### config.mk
export PLATFORM = ihp-sg13g2
export DESIGN_NAME = pipe_stage_hs
export DESIGN_NICKNAME = d
export VERILOG_FILES = /design/src/rtl/pipe_pkg.sv /design/src/rtl/sat_counter.sv /design/src/rtl/pipe_stage_hs.sv
export SDC_FILE = /design/constraint.sdc
export NUM_CORES = 1
export LEC_CHECK = 0
export BUFFER_PORTS_ARGS = -buffer_cell sg13g2_buf_2
export CAP_MARGIN = 20
export CORE_AREA = 20 20 106 109
export CTS_CLUSTER_SIZE = 8
export DETAILED_ROUTE_END_ITERATION = 8
export DIE_AREA = 0 0 126 129
export PLACE_DENSITY = 0.86
export SETUP_SLACK_MARGIN = 0.15
export SYNTH_ARGS = -nofsm -noshare
export SYNTH_HDL_FRONTEND = slang
export SYNTH_SLANG_ARGS = --single-unit
### constraint.sdc
create_clock -name clk -period 2.15 [get_ports clk]
set_clock_uncertainty 0.05 [all_clocks]
set_input_delay 0.215 -clock clk [delete_from_list [all_inputs] [get_ports clk]]
set_output_delay 0.215 -clock clk [all_outputs]
set_load 0.05 [all_outputs]
### src/rtl/pipe_pkg.sv
`default_nettype none
// ============================================================================
// Module      : pipe_pkg
// Description : Shared types and constants for the generic pipeline-stage
//               register: skid occupancy states and per-boundary NOP payloads.
// Revision    : 1.0 - initial release
// ============================================================================
package pipe_pkg;

   // Occupancy of a stage with a skid entry: nothing held, main only, main+skid
   typedef enum logic [1:0] {
      OCC_EMPTY = 2'd0,
      OCC_ONE   = 2'd1,
      OCC_FULL  = 2'd2
   } occ_e;

   // Bubble encodings loaded on reset/flush at each pipeline boundary
   localparam logic [15:0] c_NOP_IF_ID  = 16'h0000;
   localparam logic [15:0] c_NOP_ID_EX  = 16'h0013;
   localparam logic [15:0] c_NOP_EX_MEM = 16'h0000;
   localparam logic [15:0] c_NOP_MEM_WB = 16'h0000;

endpackage
`default_nettype wire

### src/rtl/sat_counter.sv
`default_nettype none
// ============================================================================
// Module      : sat_counter
// Description : Up-counter that sticks at its all-ones value; cleared only
//               by synchronous reset.
// Revision    : 1.0 - initial release
// ============================================================================
module sat_counter #(
   parameter int unsigned CNT_W = 8
) (
   input  logic             clk,
   input  logic             rst,
   input  logic             inc_i,
   output logic [CNT_W-1:0] cnt_o
);

   logic [CNT_W-1:0] cnt_q;
   logic [CNT_W-1:0] cnt_d;

   // Next count: hold once every bit is set so the counter never wraps
   always_comb begin
      cnt_d = cnt_q;
      if (inc_i && !(&cnt_q)) begin
         cnt_d = cnt_q + 1'b1;
      end
   end

   // Count register
   always_ff @(posedge clk) begin
      if (rst) begin
         cnt_q <= '0;
      end else begin
         cnt_q <= cnt_d;
      end
   end

   assign cnt_o = cnt_q;

endmodule
`default_nettype wire

### src/rtl/pipe_stage_hs.sv
`default_nettype none
// ============================================================================
// Module      : pipe_stage_hs
// Description : Parametrised pipeline-stage register with valid/ready
//               handshake, stall, flush, optional 2-entry skid buffer and a
//               saturating count of cycles the output was held back.
// Revision    : 1.0 - initial release
// ============================================================================
module pipe_stage_hs
   import pipe_pkg::*;
#(
   parameter int unsigned       DATA_W  = 16,
   parameter logic [DATA_W-1:0] RST_VAL = '0,
   parameter int unsigned       SKID    = 1,
   parameter int unsigned       CNT_W   = 8
) (
   input  logic              clk,
   input  logic              rst,
   input  logic              flush,
   input  logic              stall,
   input  logic              in_valid,
   output logic              in_ready,
   input  logic [DATA_W-1:0] in_data,
   output logic              out_valid,
   input  logic              out_ready,
   output logic [DATA_W-1:0] out_data,
   output logic [CNT_W-1:0]  stall_cnt
);

   logic acc;
   logic pop;

   assign acc = in_valid & in_ready;
   assign pop = out_valid & out_ready & ~stall;

   if (SKID != 0) begin : g_skid
      occ_e              state_q;
      logic              valid_q;
      logic              skid_free_q;
      logic [DATA_W-1:0] main_q;
      logic [DATA_W-1:0] skid_q;

      // Ready comes only from a flop (and flush), never from out_ready
      assign in_ready  = skid_free_q & ~flush;
      assign out_valid = valid_q;
      assign out_data  = main_q;

      // Occupancy FSM; the skid entry is always younger than main
      always_ff @(posedge clk) begin
         if (rst || flush) begin
            state_q     <= OCC_EMPTY;
            valid_q     <= 1'b0;
            skid_free_q <= 1'b1;
            main_q      <= RST_VAL;
            skid_q      <= RST_VAL;
         end else begin
            case (state_q)
               OCC_EMPTY: begin
                  if (acc) begin
                     state_q <= OCC_ONE;
                     valid_q <= 1'b1;
                     main_q  <= in_data;
                  end
               end
               OCC_ONE: begin
                  if (acc && pop) begin
                     main_q <= in_data;
                  end else if (acc) begin
                     state_q     <= OCC_FULL;
                     skid_free_q <= 1'b0;
                     skid_q      <= in_data;
                  end else if (pop) begin
                     state_q <= OCC_EMPTY;
                     valid_q <= 1'b0;
                     main_q  <= RST_VAL;
                  end
               end
               OCC_FULL: begin
                  if (pop) begin
                     state_q     <= OCC_ONE;
                     skid_free_q <= 1'b1;
                     main_q      <= skid_q;
                     skid_q      <= RST_VAL;
                  end
               end
               default: begin
                  state_q     <= OCC_EMPTY;
                  valid_q     <= 1'b0;
                  skid_free_q <= 1'b1;
                  main_q      <= RST_VAL;
                  skid_q      <= RST_VAL;
               end
            endcase
         end
      end
   end else begin : g_noskid
      logic              valid_q;
      logic [DATA_W-1:0] data_q;

      // Accept when empty or when the held entry leaves this same cycle
      assign in_ready  = ~flush & (~valid_q | (out_ready & ~stall));
      assign out_valid = valid_q;
      assign out_data  = data_q;

      // Single entry: load on accept, return to the bubble value on drain
      always_ff @(posedge clk) begin
         if (rst || flush) begin
            valid_q <= 1'b0;
            data_q  <= RST_VAL;
         end else if (acc) begin
            valid_q <= 1'b1;
            data_q  <= in_data;
         end else if (pop) begin
            valid_q <= 1'b0;
            data_q  <= RST_VAL;
         end
      end
   end

   // Held-back cycles survive flush; only reset clears them
   sat_counter #(
      .CNT_W (CNT_W)
   ) u_stall_cnt (
      .clk   (clk),
      .rst   (rst),
      .inc_i (out_valid & ~pop),
      .cnt_o (stall_cnt)
   );

endmodule
`default_nettype wire

==> out/qor.txt, run 1 <==
Outcome -> complete, no violations
Metal2 Usage GRT -> 17.69%
Metal2 wire length -> 4243 um
Layout Utilization -> 71.88%
PwrDens -> 307.6 mW/mm2
Sequential-to-total area share from yosys stat -> 50.08%
Setup crit start kind -> register
Crit path required time -> 2.21 ns
CTS Buf Count -> 9
Yosys cell types -> 28
CP max-delay cell -> buf_1
Cell family with most CP delay -> buffers and inverters
Drt via density -> 5.457
Clk slew on worst S/H paths -> 0.05 ns
WL Metal4 -> 151 um
H-tree levels -> 3
Die Area -> 0.01625 mm2
Number of diodes -> 0
CTS tree -> done
Critical Path AT -> 1.47 ns
I/O pin total -> 48
Max cap viols -> 0
WL per Instance -> 21.71 um
Gate Count Post-Synth -> 248
Antenna viol nets, final -> 0
Num rows -> 22
Hold bufs inserted after CTS -> 0
Ys Warns -> 1
Rel. slew slack -> 84.03%
Syn Std Cell Area -> 0.004304 mm2
P&R area growth vs syn -> 18.68%
GR peak layer -> Metal2
Initial antenna violation count -> 0
Most Frequent Cell on Critical Path -> buf_1
Max Clock Freq -> 707.2 MHz
Final setup vio count -> 0
Sink Count -> 44
Avg Cell Area, Syn -> 17.35 um2
Final Max Slew Viols -> 0
CP endpoint kind -> register
Starting Density -> 60.57%
First-pass GRT wire length -> 11780 um
Die Wd -> 126 um
GRT Total Usage -> 6.565%
Postcts setup bufs -> 0
Metal3 WL post-DR -> 3246 um
Vias in the first global route -> 1941
RSZ-0062 raised after global routing -> false
Yosys top cell area share -> 50.08%
Max-fanout violation count -> 0
Worst skew pair latency -> 0.22 ns
Metal3 track demand over resource -> 9.692%
Cell Chain, Critical Path -> nand3b_1 -> buf_1 -> nor2b_1 -> o21ai_1 -> buf_1 -> mux2_1
Fillcell total -> 331
Grt ovf -> 0
Nets -> 372
DIE HEIGHT -> 129 um
Worst hold path class -> in2reg
DP HPWL -> 6069 um
Fin. Hold Viols -> 0
Largest cells by area after synthesis -> dfrbpq_1 50%, mux2_1 8.9%, and2_1 7.2%, a221oi_1 5.7%, o21ai_1 4.2%
Least-Margin Pin Slew -> 0.4005 ns
Setup_tns -> 0 ns
Dominant cell type by area after synthesis -> dfrbpq_1
Crit path time final -> 1.414 ns
Clk buf depth -> 2
Root Buffer Master -> buf_4
Residual DRC -> 0
Worst Path Max Fanout -> 8
Worst path buffer plus inverter count -> 2
Post-CTS sizing -> 0
Kind of critical path -> reg2reg
GP Congestion -> 0.4995
Layout cell share with drive strength beyond 1 -> 16.76%
N_taps -> 0
Drt first pass iters -> 4
GR Layer Usage Metal4 -> 0%
Port Buffers -> 47
Initial DRC Count -> 107
Leakage power -> 150.4 nW
Core ar. -> 0.007105 mm2
Largest net degree at the start of global routing -> 9
Worst path max stage delay -> 0.26 ns
DR vias -> 1921
Total routed wirelength -> 7641 um
VDD IR max -> 1.761 mV
Fin crit share -> 65.77%
Synth Register Bits -> 44
==> final timing paths <==
path | startpoint | endpoint | slack (ns) | cells after the start
hold / removal | rst | u_stall_cnt.cnt_o[4] | 0.12 | 2
hold reg to reg | out_data[12] | out_data[12] | 0.26 | 2
setup / recovery | out_valid | g_skid.skid_q[7] | 0.74 | 6
setup reg to reg | out_valid | g_skid.skid_q[7] | 0.74 | 6
==> final cells by class <==
| class | count | area [um2] | share of cell area [%] |
|---|---|---|---|
| Inverter | 21 | 114.3 | 2.238 |
| Clock inverter | 4 | 21.77 | 0.4263 |
| Sequential cell | 44 | 2156 | 42.20 |
| Clock buffer | 9 | 130.6 | 2.558 |
| Multi-Input combinational cell | 162 | 1787 | 34.99 |
| Tie cell | 44 | 319.3 | 6.252 |
| Timing Repair Buffer | 68 | 578.8 | 11.33 |
==> cells in the final DEF, fill, tap and decap left out, types with 9 or more instances in the layout <==
| cell type | n |
|---|---|
| inv_1 | 25 |
| a221oi_1 | 17 |
| and2_1 | 34 |
| buf_1 | 21 |
| dfrbpq_1 | 44 |
| o21ai_1 | 20 |
| tiehi | 44 |
| nand2_1 | 19 |
| buf_2 | 47 |
| buf_4 | 9 |
| mux2_1 | 21 |
==> report_power, final <==
group | internal (W) | switching, W
clock | 0.000159 | 0.000182
combinational | 0.0000359 | 0.0000718
sequential | 0.00112 | 0.00000490
==> worst register-to-register path, stage by stage, from the launching register on <==
cell	delay (ns)
dfrbpq_1	0.19
nand3b_1	0.17
buf_1	0.15
nor2b_1	0.09
o21ai_1	0.19
buf_1	0.26
mux2_1	0.21
==> state kept, by name, summed over array words and instances (netlist names) <==
name and count:
g_skid.skid_q 16, g_skid.skid_free_q 1, u_stall_cnt.cnt_o 8, out_data 16, out_valid 1, g_skid.state_q 2
==> synthesized netlist by cell type (all sizes together) <==
library cell and number:
a21o 2, a21oi 7, a221oi 17, and2 34
and3 4, and4 5, buf 20, dfrbpq 44
inv 21, mux2 21, nand2 19, nand2b 3
nand3 4, nand3b 3, nand4 3, nor2 7
nor2b 5, nor3 6, o21ai 20, or2 2
tiehi 1
==> metrics by stage <==
| stage | hold WS [ns] | cell area (um2) | worst slack, ns | instances | total power, W |
|---|---|---|---|---|---|
| after CTS | 0.1166 | 5108 | 0.7307 | 352 | 0.001581 |
| after floorplan | 0.2594 | 4616 | 0.8273 | 291 | 0.001212 |
| after detailed placement | 0.2432 | 4955 | 0.6314 | 339 | 0.001243 |
| final | 0.1186 | 5108 | 0.7360 | 352 | 0.001571 |
| after global routing | 0.1056 | 5108 | 0.6155 | 352 | 0.001622 |
| after global placement | 0.2379 | 4955 | 0.6391 | 339 | 0.001241 |
==> per-layer routing <==
metal   vias to the layer above  part of all wire [%]
Metal1                     1049                     -
Metal2                      840                    56
Metal3                       32                    42
Metal4                        0                   2.0
Metal5                        -                     0
==> logic make-up after synthesis <==
| family | share of synthesized area, % |
|---|---|
| AOI/OAI and AO/OA | 12.14 |
| DFF | 50.08 |
| buffers and inverters | 8.221 |
| muxes | 8.853 |
| other | 0.1686 |
| and+or+nand+nor | 20.53 |
Power figures use the tool's default switching activity.
==> inputs of run 2 (changes only) <==
- ABC_AREA: not set -> 1
- CORE_AREA: 20 20 106 109 -> 20 20 113 116
- DIE_AREA: 0 0 126 129 -> 0 0 133 136
- PLACE_DENSITY: 0.86 -> 0.77
- clock period: 2.15 -> 1.16 ns (I/O delays scaled with it)
==> out/qor.txt, run 2 <==
Cell family with most CP delay -> buffers and inverters
Worst Path Max Fanout -> 3
Clk buf depth -> 2
Initial DRC Count -> 149
Core ar. -> 0.008404 mm2
Multiplexer area fraction after synthesis -> 0%
WL per Instance -> 23.55 um
Initial antenna violation count -> 0
Max cap viols -> 0
Max Clock Freq -> 862.7 MHz
Most Frequent Cell on Critical Path -> buf_1
Num rows -> 24
Highest-count cells in the layout ignoring fill and taps -> 60 x buf_2, 44 x tiehi, 37 x dfrbpq_1
Kind of critical path -> reg2reg
Leakage power -> 182.1 nW
Dominant cell type by area after synthesis -> dfrbpq_1
Final Max Slew Viols -> 0
Critical Path AT -> 1.21 ns
Worst path max stage delay -> 0.21 ns
Yosys top cell area share -> 51.34%
Avg Cell Area, Syn -> 15.84 um2
Largest net degree at the start of global routing -> 9
Total routed wirelength -> 10080 um
Max-fanout violation count -> 0
CP endpoint kind -> register
DP HPWL -> 6478 um
PwrDens -> 509.6 mW/mm2
Syn Std Cell Area -> 0.004199 mm2
DR vias -> 2289
DIE HEIGHT -> 136 um
Port Buffers -> 47
Die Area -> 0.01809 mm2
P&R area growth vs syn -> 47.75%
Worst skew pair latency -> 0.23 ns
Final setup vio count -> 0
Residual DRC -> 0
Outcome -> complete, no violations
Metal3 WL post-DR -> 3801 um
Largest cells by area after synthesis -> dfrbpq_1 51%, nor2b_1 6.9%, nor2_1 6.2%, a21oi_1 5.2%, nor3_1 5.2%
Number of diodes -> 0
Fin. Hold Viols -> 0
Cell Chain, Critical Path -> inv_2 -> nor2_2 -> buf_1 -> a22oi_1 -> buf_1 -> buf_1 -> buf_1 -> buf_1 -> a21o_1 -> a21oi_1
Placed insts -> 374
Largest family of logic cells by synthesized area -> simple AND/OR/NAND/NOR gates
Worst path buffer plus inverter count -> 6
RSZ-0062 raised after global routing -> true
CTS Buf Count -> 9
XOR/XNOR share of the synthesized area -> 1.729%
Clk slew on worst S/H paths -> 0.05 ns
Gate Count Post-Synth -> 265
Die Wd -> 133 um
Crit path time final -> 1.159 ns
Least-Margin Pin Slew -> 0.2993 ns
Vias in the first global route -> 2236
Root Buffer Master -> buf_4
Setup crit start kind -> register
Crit path required time -> 1.22 ns
Worst hold start -> in_data[2]
Rel. slew slack -> 88.06%
WL Metal4 -> 538 um
Drt via density -> 5.348
First-pass GRT wire length -> 14300 um
Yosys cell types -> 27
GP Congestion -> 0.5088
Commonest non-fill, non-tap cell in the layout -> buf_2
Most frequent cells after synthesis -> 44 x dfrbpq_1, 36 x nor2_1, 32 x nor2b_1
Layout cell share with drive strength beyond 1 -> 42.76%
I/O pin total -> 48
Fin cells -> 428
Reg2Reg Launch Point -> g_skid.state_q[0]
Most frequent cell after synthesis -> dfrbpq_1
Starting Density -> 49.96%
Metal2 wire length -> 5741 um
N_taps -> 0
Synth Register Bits -> 44
Critical path origin -> g_skid.state_q[0]
CP max-delay cell -> dfrbpq_2
H-tree levels -> 3
Post-synthesis compound-gate area fraction -> 10.80%
Drt first pass iters -> 4
Simple-Gate Fraction of Synth Area -> 31.25%
VDD IR max -> 5.292 mV
Grt ovf -> 0
CTS tree -> done
Top FF cell, synth -> dfrbpq_1
Sequential-to-total area share from yosys stat -> 51.34%
Sink Count -> 44
GRT Total Usage -> 7.303%
Total power draw -> 0.003161 W
Fin crit share -> 99.93%
Antenna viol nets, final -> 0
Nets -> 446
Ys Warns -> 1
Worst hold path class -> in2reg
## run 2: cell types whose count changed in the layout (fill, tap and decap cells not counted), sizes merged, moves of 10 or more
cell / before / now
and2: 34 / 0
nor2: 7 / 48
nor3: 6 / 35
mux2: 21 / 0
a221oi: 17 / 0
nand2: 19 / 9
a21oi: 7 / 26
nor2b: 5 / 32
buf: 77 / 118
## run 2: worst paths after layout
check | endpoint | slack, ns | depth (start not counted)
setup / recovery | out_valid | 0.0008 | 10
hold / removal | g_skid.skid_q[2] | 0.02 | 3
setup reg to reg | out_valid | 0.0008 | 10
hold reg to reg | g_skid.skid_q[0] | 0.26 | 2
## run 2: metrics by stage
stage / hold slack, ns / util, % / setup slack, ns / setup TNS [ns] / cell area (um2)
floorplan: 0.1187 / - / 0.01389 / 0 / 4694
global placement: 0.2276 / 62.24 / -0.009648 / -0.01432 / 5231
detailed placement: 0.2311 / 62.24 / -0.01039 / -0.02104 / 5231
CTS: 0.007508 / 70.60 / 0.07072 / 0 / 5933
global route: -0.002312 / 73.81 / -0.08857 / -0.3939 / 6203
finish: 0.01763 / 73.81 / 0.0007810 / 0 / 6203
## run 2: logic make-up after synthesis
family / count (synthesis)
xor gates and xnor gates: 5
and+or+nand+nor: 141
DFF: 44
AOI/OAI and AO/OA: 48
buffers and inverters: 26
other: 1
## run 2: what timing repair did
item / 4_1_cts / 5_1_grt
hold endpoints to repair: 0 / 7
endpoints found under the setup margin: 40 / 44
resized for setup: 53 / 24
pin swaps: 36 / 29
hold buffers: 0 / 7
setup buffers: 28 / 4
## run 2: final cells by class
type / instances / area, um2
inverter: 17 / 112.5
timing repair buffer: 114 / 1268
fill: 377 / 2201
clock inverter: 4 / 21.77
sequential: 44 / 2168
multi-input combinational: 194 / 2168
tie: 44 / 319.3
clock buffer: 11 / 145.2
## run 2: layer usage
| metal | global-route usage, % | vias up | part of all wire (%) |
|---|---|---|---|
| Metal1 | - | 1200 | - |
| Metal2 | 20.19 | 1007 | 57 |
| Metal4 | 0.3510 | 0 | 5.3 |
| Metal5 | 0 | - | 0 |
| Metal3 | 10.17 | 82 | 38 |
## run 2: power breakdown
group | internal [W] | total (W) | switching (W)
Combinational | 0.000156 | 0.000388 | 0.000232
Clock | 0.000315 | 0.000672 | 0.000357
Sequential | 0.00209 | 0.00210 | 0.0000129
## run 2: worst min-delay path, stage by stage
cell	delay, ns
buf_2	0.06
a21oi_2	0.06
nor3_2	0.03
==> inputs of run 3 (changes only) <==
- CTS_BUF_LIST: not set -> sg13g2_buf_8 sg13g2_buf_16
==> out/qor.txt, run 3 (synthesis gave the netlist of run 2 again) <==
VDD IR max -> 4.583 mV
Number of diodes -> 0
Highest-count cells in the layout ignoring fill and taps -> 57 x buf_2, 44 x tiehi, 37 x dfrbpq_1
DIE HEIGHT -> 136 um
Largest net degree at the start of global routing -> 9
Core ar. -> 0.008404 mm2
Residual DRC -> 0
Sink Count -> 44
Placed insts -> 374
Post-place instance area -> 0.005231 mm2
Starting Density -> 49.96%
Leakage power -> 189.2 nW
Grt ovf -> 0
Failing checks -> setup timing
Least-Margin Pin Slew -> 0.2510 ns
Storage element area -> 0.002168 mm2
Max-fanout violation count -> 0
Post-route setup slack -> -0.004688 ns
Commonest non-fill, non-tap cell in the layout -> buf_2
Rel. slew slack -> 89.99%
Area occupied by multi-input gates -> 0.002116 mm2
Fin cells -> 415
Num rows -> 24
I/O pin total -> 48
Worst Path Max Fanout -> 5
Crit path required time -> 1.16 ns
RSZ-0062 raised after global routing -> true
Layout Utilization -> 71.72%
Fillcell total -> 400
Layout cell share with drive strength beyond 1 -> 40.72%
Total routed wirelength -> 9236 um
Drt first pass iters -> 5
Die Wd -> 133 um
P&R area growth vs syn -> 43.56%
WL per Instance -> 22.26 um
Outcome -> complete, but fails checks
Initial antenna violation count -> 0
First-pass GRT wire length -> 13820 um
Nets -> 433
Clk buf depth -> 2
CP endpoint kind -> register
CTS Buf Count -> 9
Setup crit start kind -> register
DP HPWL -> 6478 um
Crit path time final -> 1.165 ns
GRT Total Usage -> 7.012%
Fin. Hold Viols -> 0
H-tree levels -> 3
N_taps -> 0
Antenna viol nets, final -> 0
Port Buffers -> 47
Die Area -> 0.01809 mm2
Critical Path AT -> 1.16 ns
Kind of critical path -> reg2reg
Hold bufs inserted after CTS -> 0
Vias in the first global route -> 2182
Initial DRC Count -> 163
Fin crit share -> 100.4%
Drt via density -> 5.198
PwrDens -> 574.5 mW/mm2
CTS tree -> done
Total power draw -> 0.003463 W
Final instance area -> 0.006027 mm2
GP Congestion -> 0.5088
Max Clock Freq -> 858.6 MHz
Final setup vio count -> 2
Final Max Slew Viols -> 0
Clk slew on worst S/H paths -> 0.03 ns
Worst hold path class -> in2reg
Max cap viols -> 0
Worst skew pair latency -> 0.18 ns
DR vias -> 2157
Root Buffer Master -> buf_8
## run 3: cell count changes in the layout (fill, tap and decap cells not counted), sizes merged
cell	delta
buf	-8
dlygate4sd3	-7
inv	+2
## run 3: report_power, final
group / switching (W) / total, W / internal [W]
sequential: 0.0000130 / 0.00211 / 0.00210
clock: 0.000411 / 0.000997 / 0.000586
combinational: 0.000218 / 0.000354 / 0.000137
total: 0.000642 / 0.00346 / 0.00282
## run 3: worst paths after layout
check	start	endpoint	slack [ns]	cells after the start
max reg2reg	out_valid	g_skid.skid_q[6]	-0.005	9
min reg2reg	g_skid.skid_q[7]	g_skid.skid_q[7]	0.24	2
max	out_valid	g_skid.skid_q[6]	-0.005	9
min	in_data[7]	g_skid.skid_q[7]	0.09	3
## run 3: area by class of cell
class	count	share of cell area, %
timing repair buffer	101	17.70
clock buffer	9	3.522
inverter	17	1.866
multi-input combinational	194	35.10
clock inverter	6	0.5418
sequential	44	35.97
tie	44	5.298
## run 3: metal layers
layer | global-route usage, % | wire length (um) | vias to the layer above
Metal5 | 0 | 0 | -
Metal4 | 0.5130 | 271 | 0
Metal3 | 10.13 | 3788 | 39
Metal1 | - | - | 1175
Metal2 | 18.71 | 5177 | 943
## run 3: worst max-delay path: stages, from the launching register on
cell and delay, ns:
dfrbpq_2 0.18, nand3b_1 0.16, inv_2 0.09, nor2_2 0.05
nor2_2 0.06, nand2_2 0.13, inv_4 0.09, buf_2 0.11
nor2_2 0.04, nor3_2 0.08
## run 3: repair_timing
| action | 4_1_cts | 5_1_grt |
|---|---|---|
| endpoints found under the hold margin | 0 | 0 |
| setup endpoints to repair | 40 | 43 |
| setup buffers | 22 | 4 |
| pin swaps | 19 | 19 |
| gates resized for setup | 28 | 34 |
## run 3: per-stage QoR
step           setup slack (ns)  hold WS, ns  setup TNS (ns)
4_1_cts                 0.05708      0.07423               0
3_3_place_gp          -0.009648       0.2276        -0.01432
5_1_grt                -0.07643      0.08347          -1.334
6_report              -0.004688      0.08682       -0.007964
2_1_floorplan           0.01389       0.1187               0
3_5_place_dp           -0.01039       0.2311        -0.02104
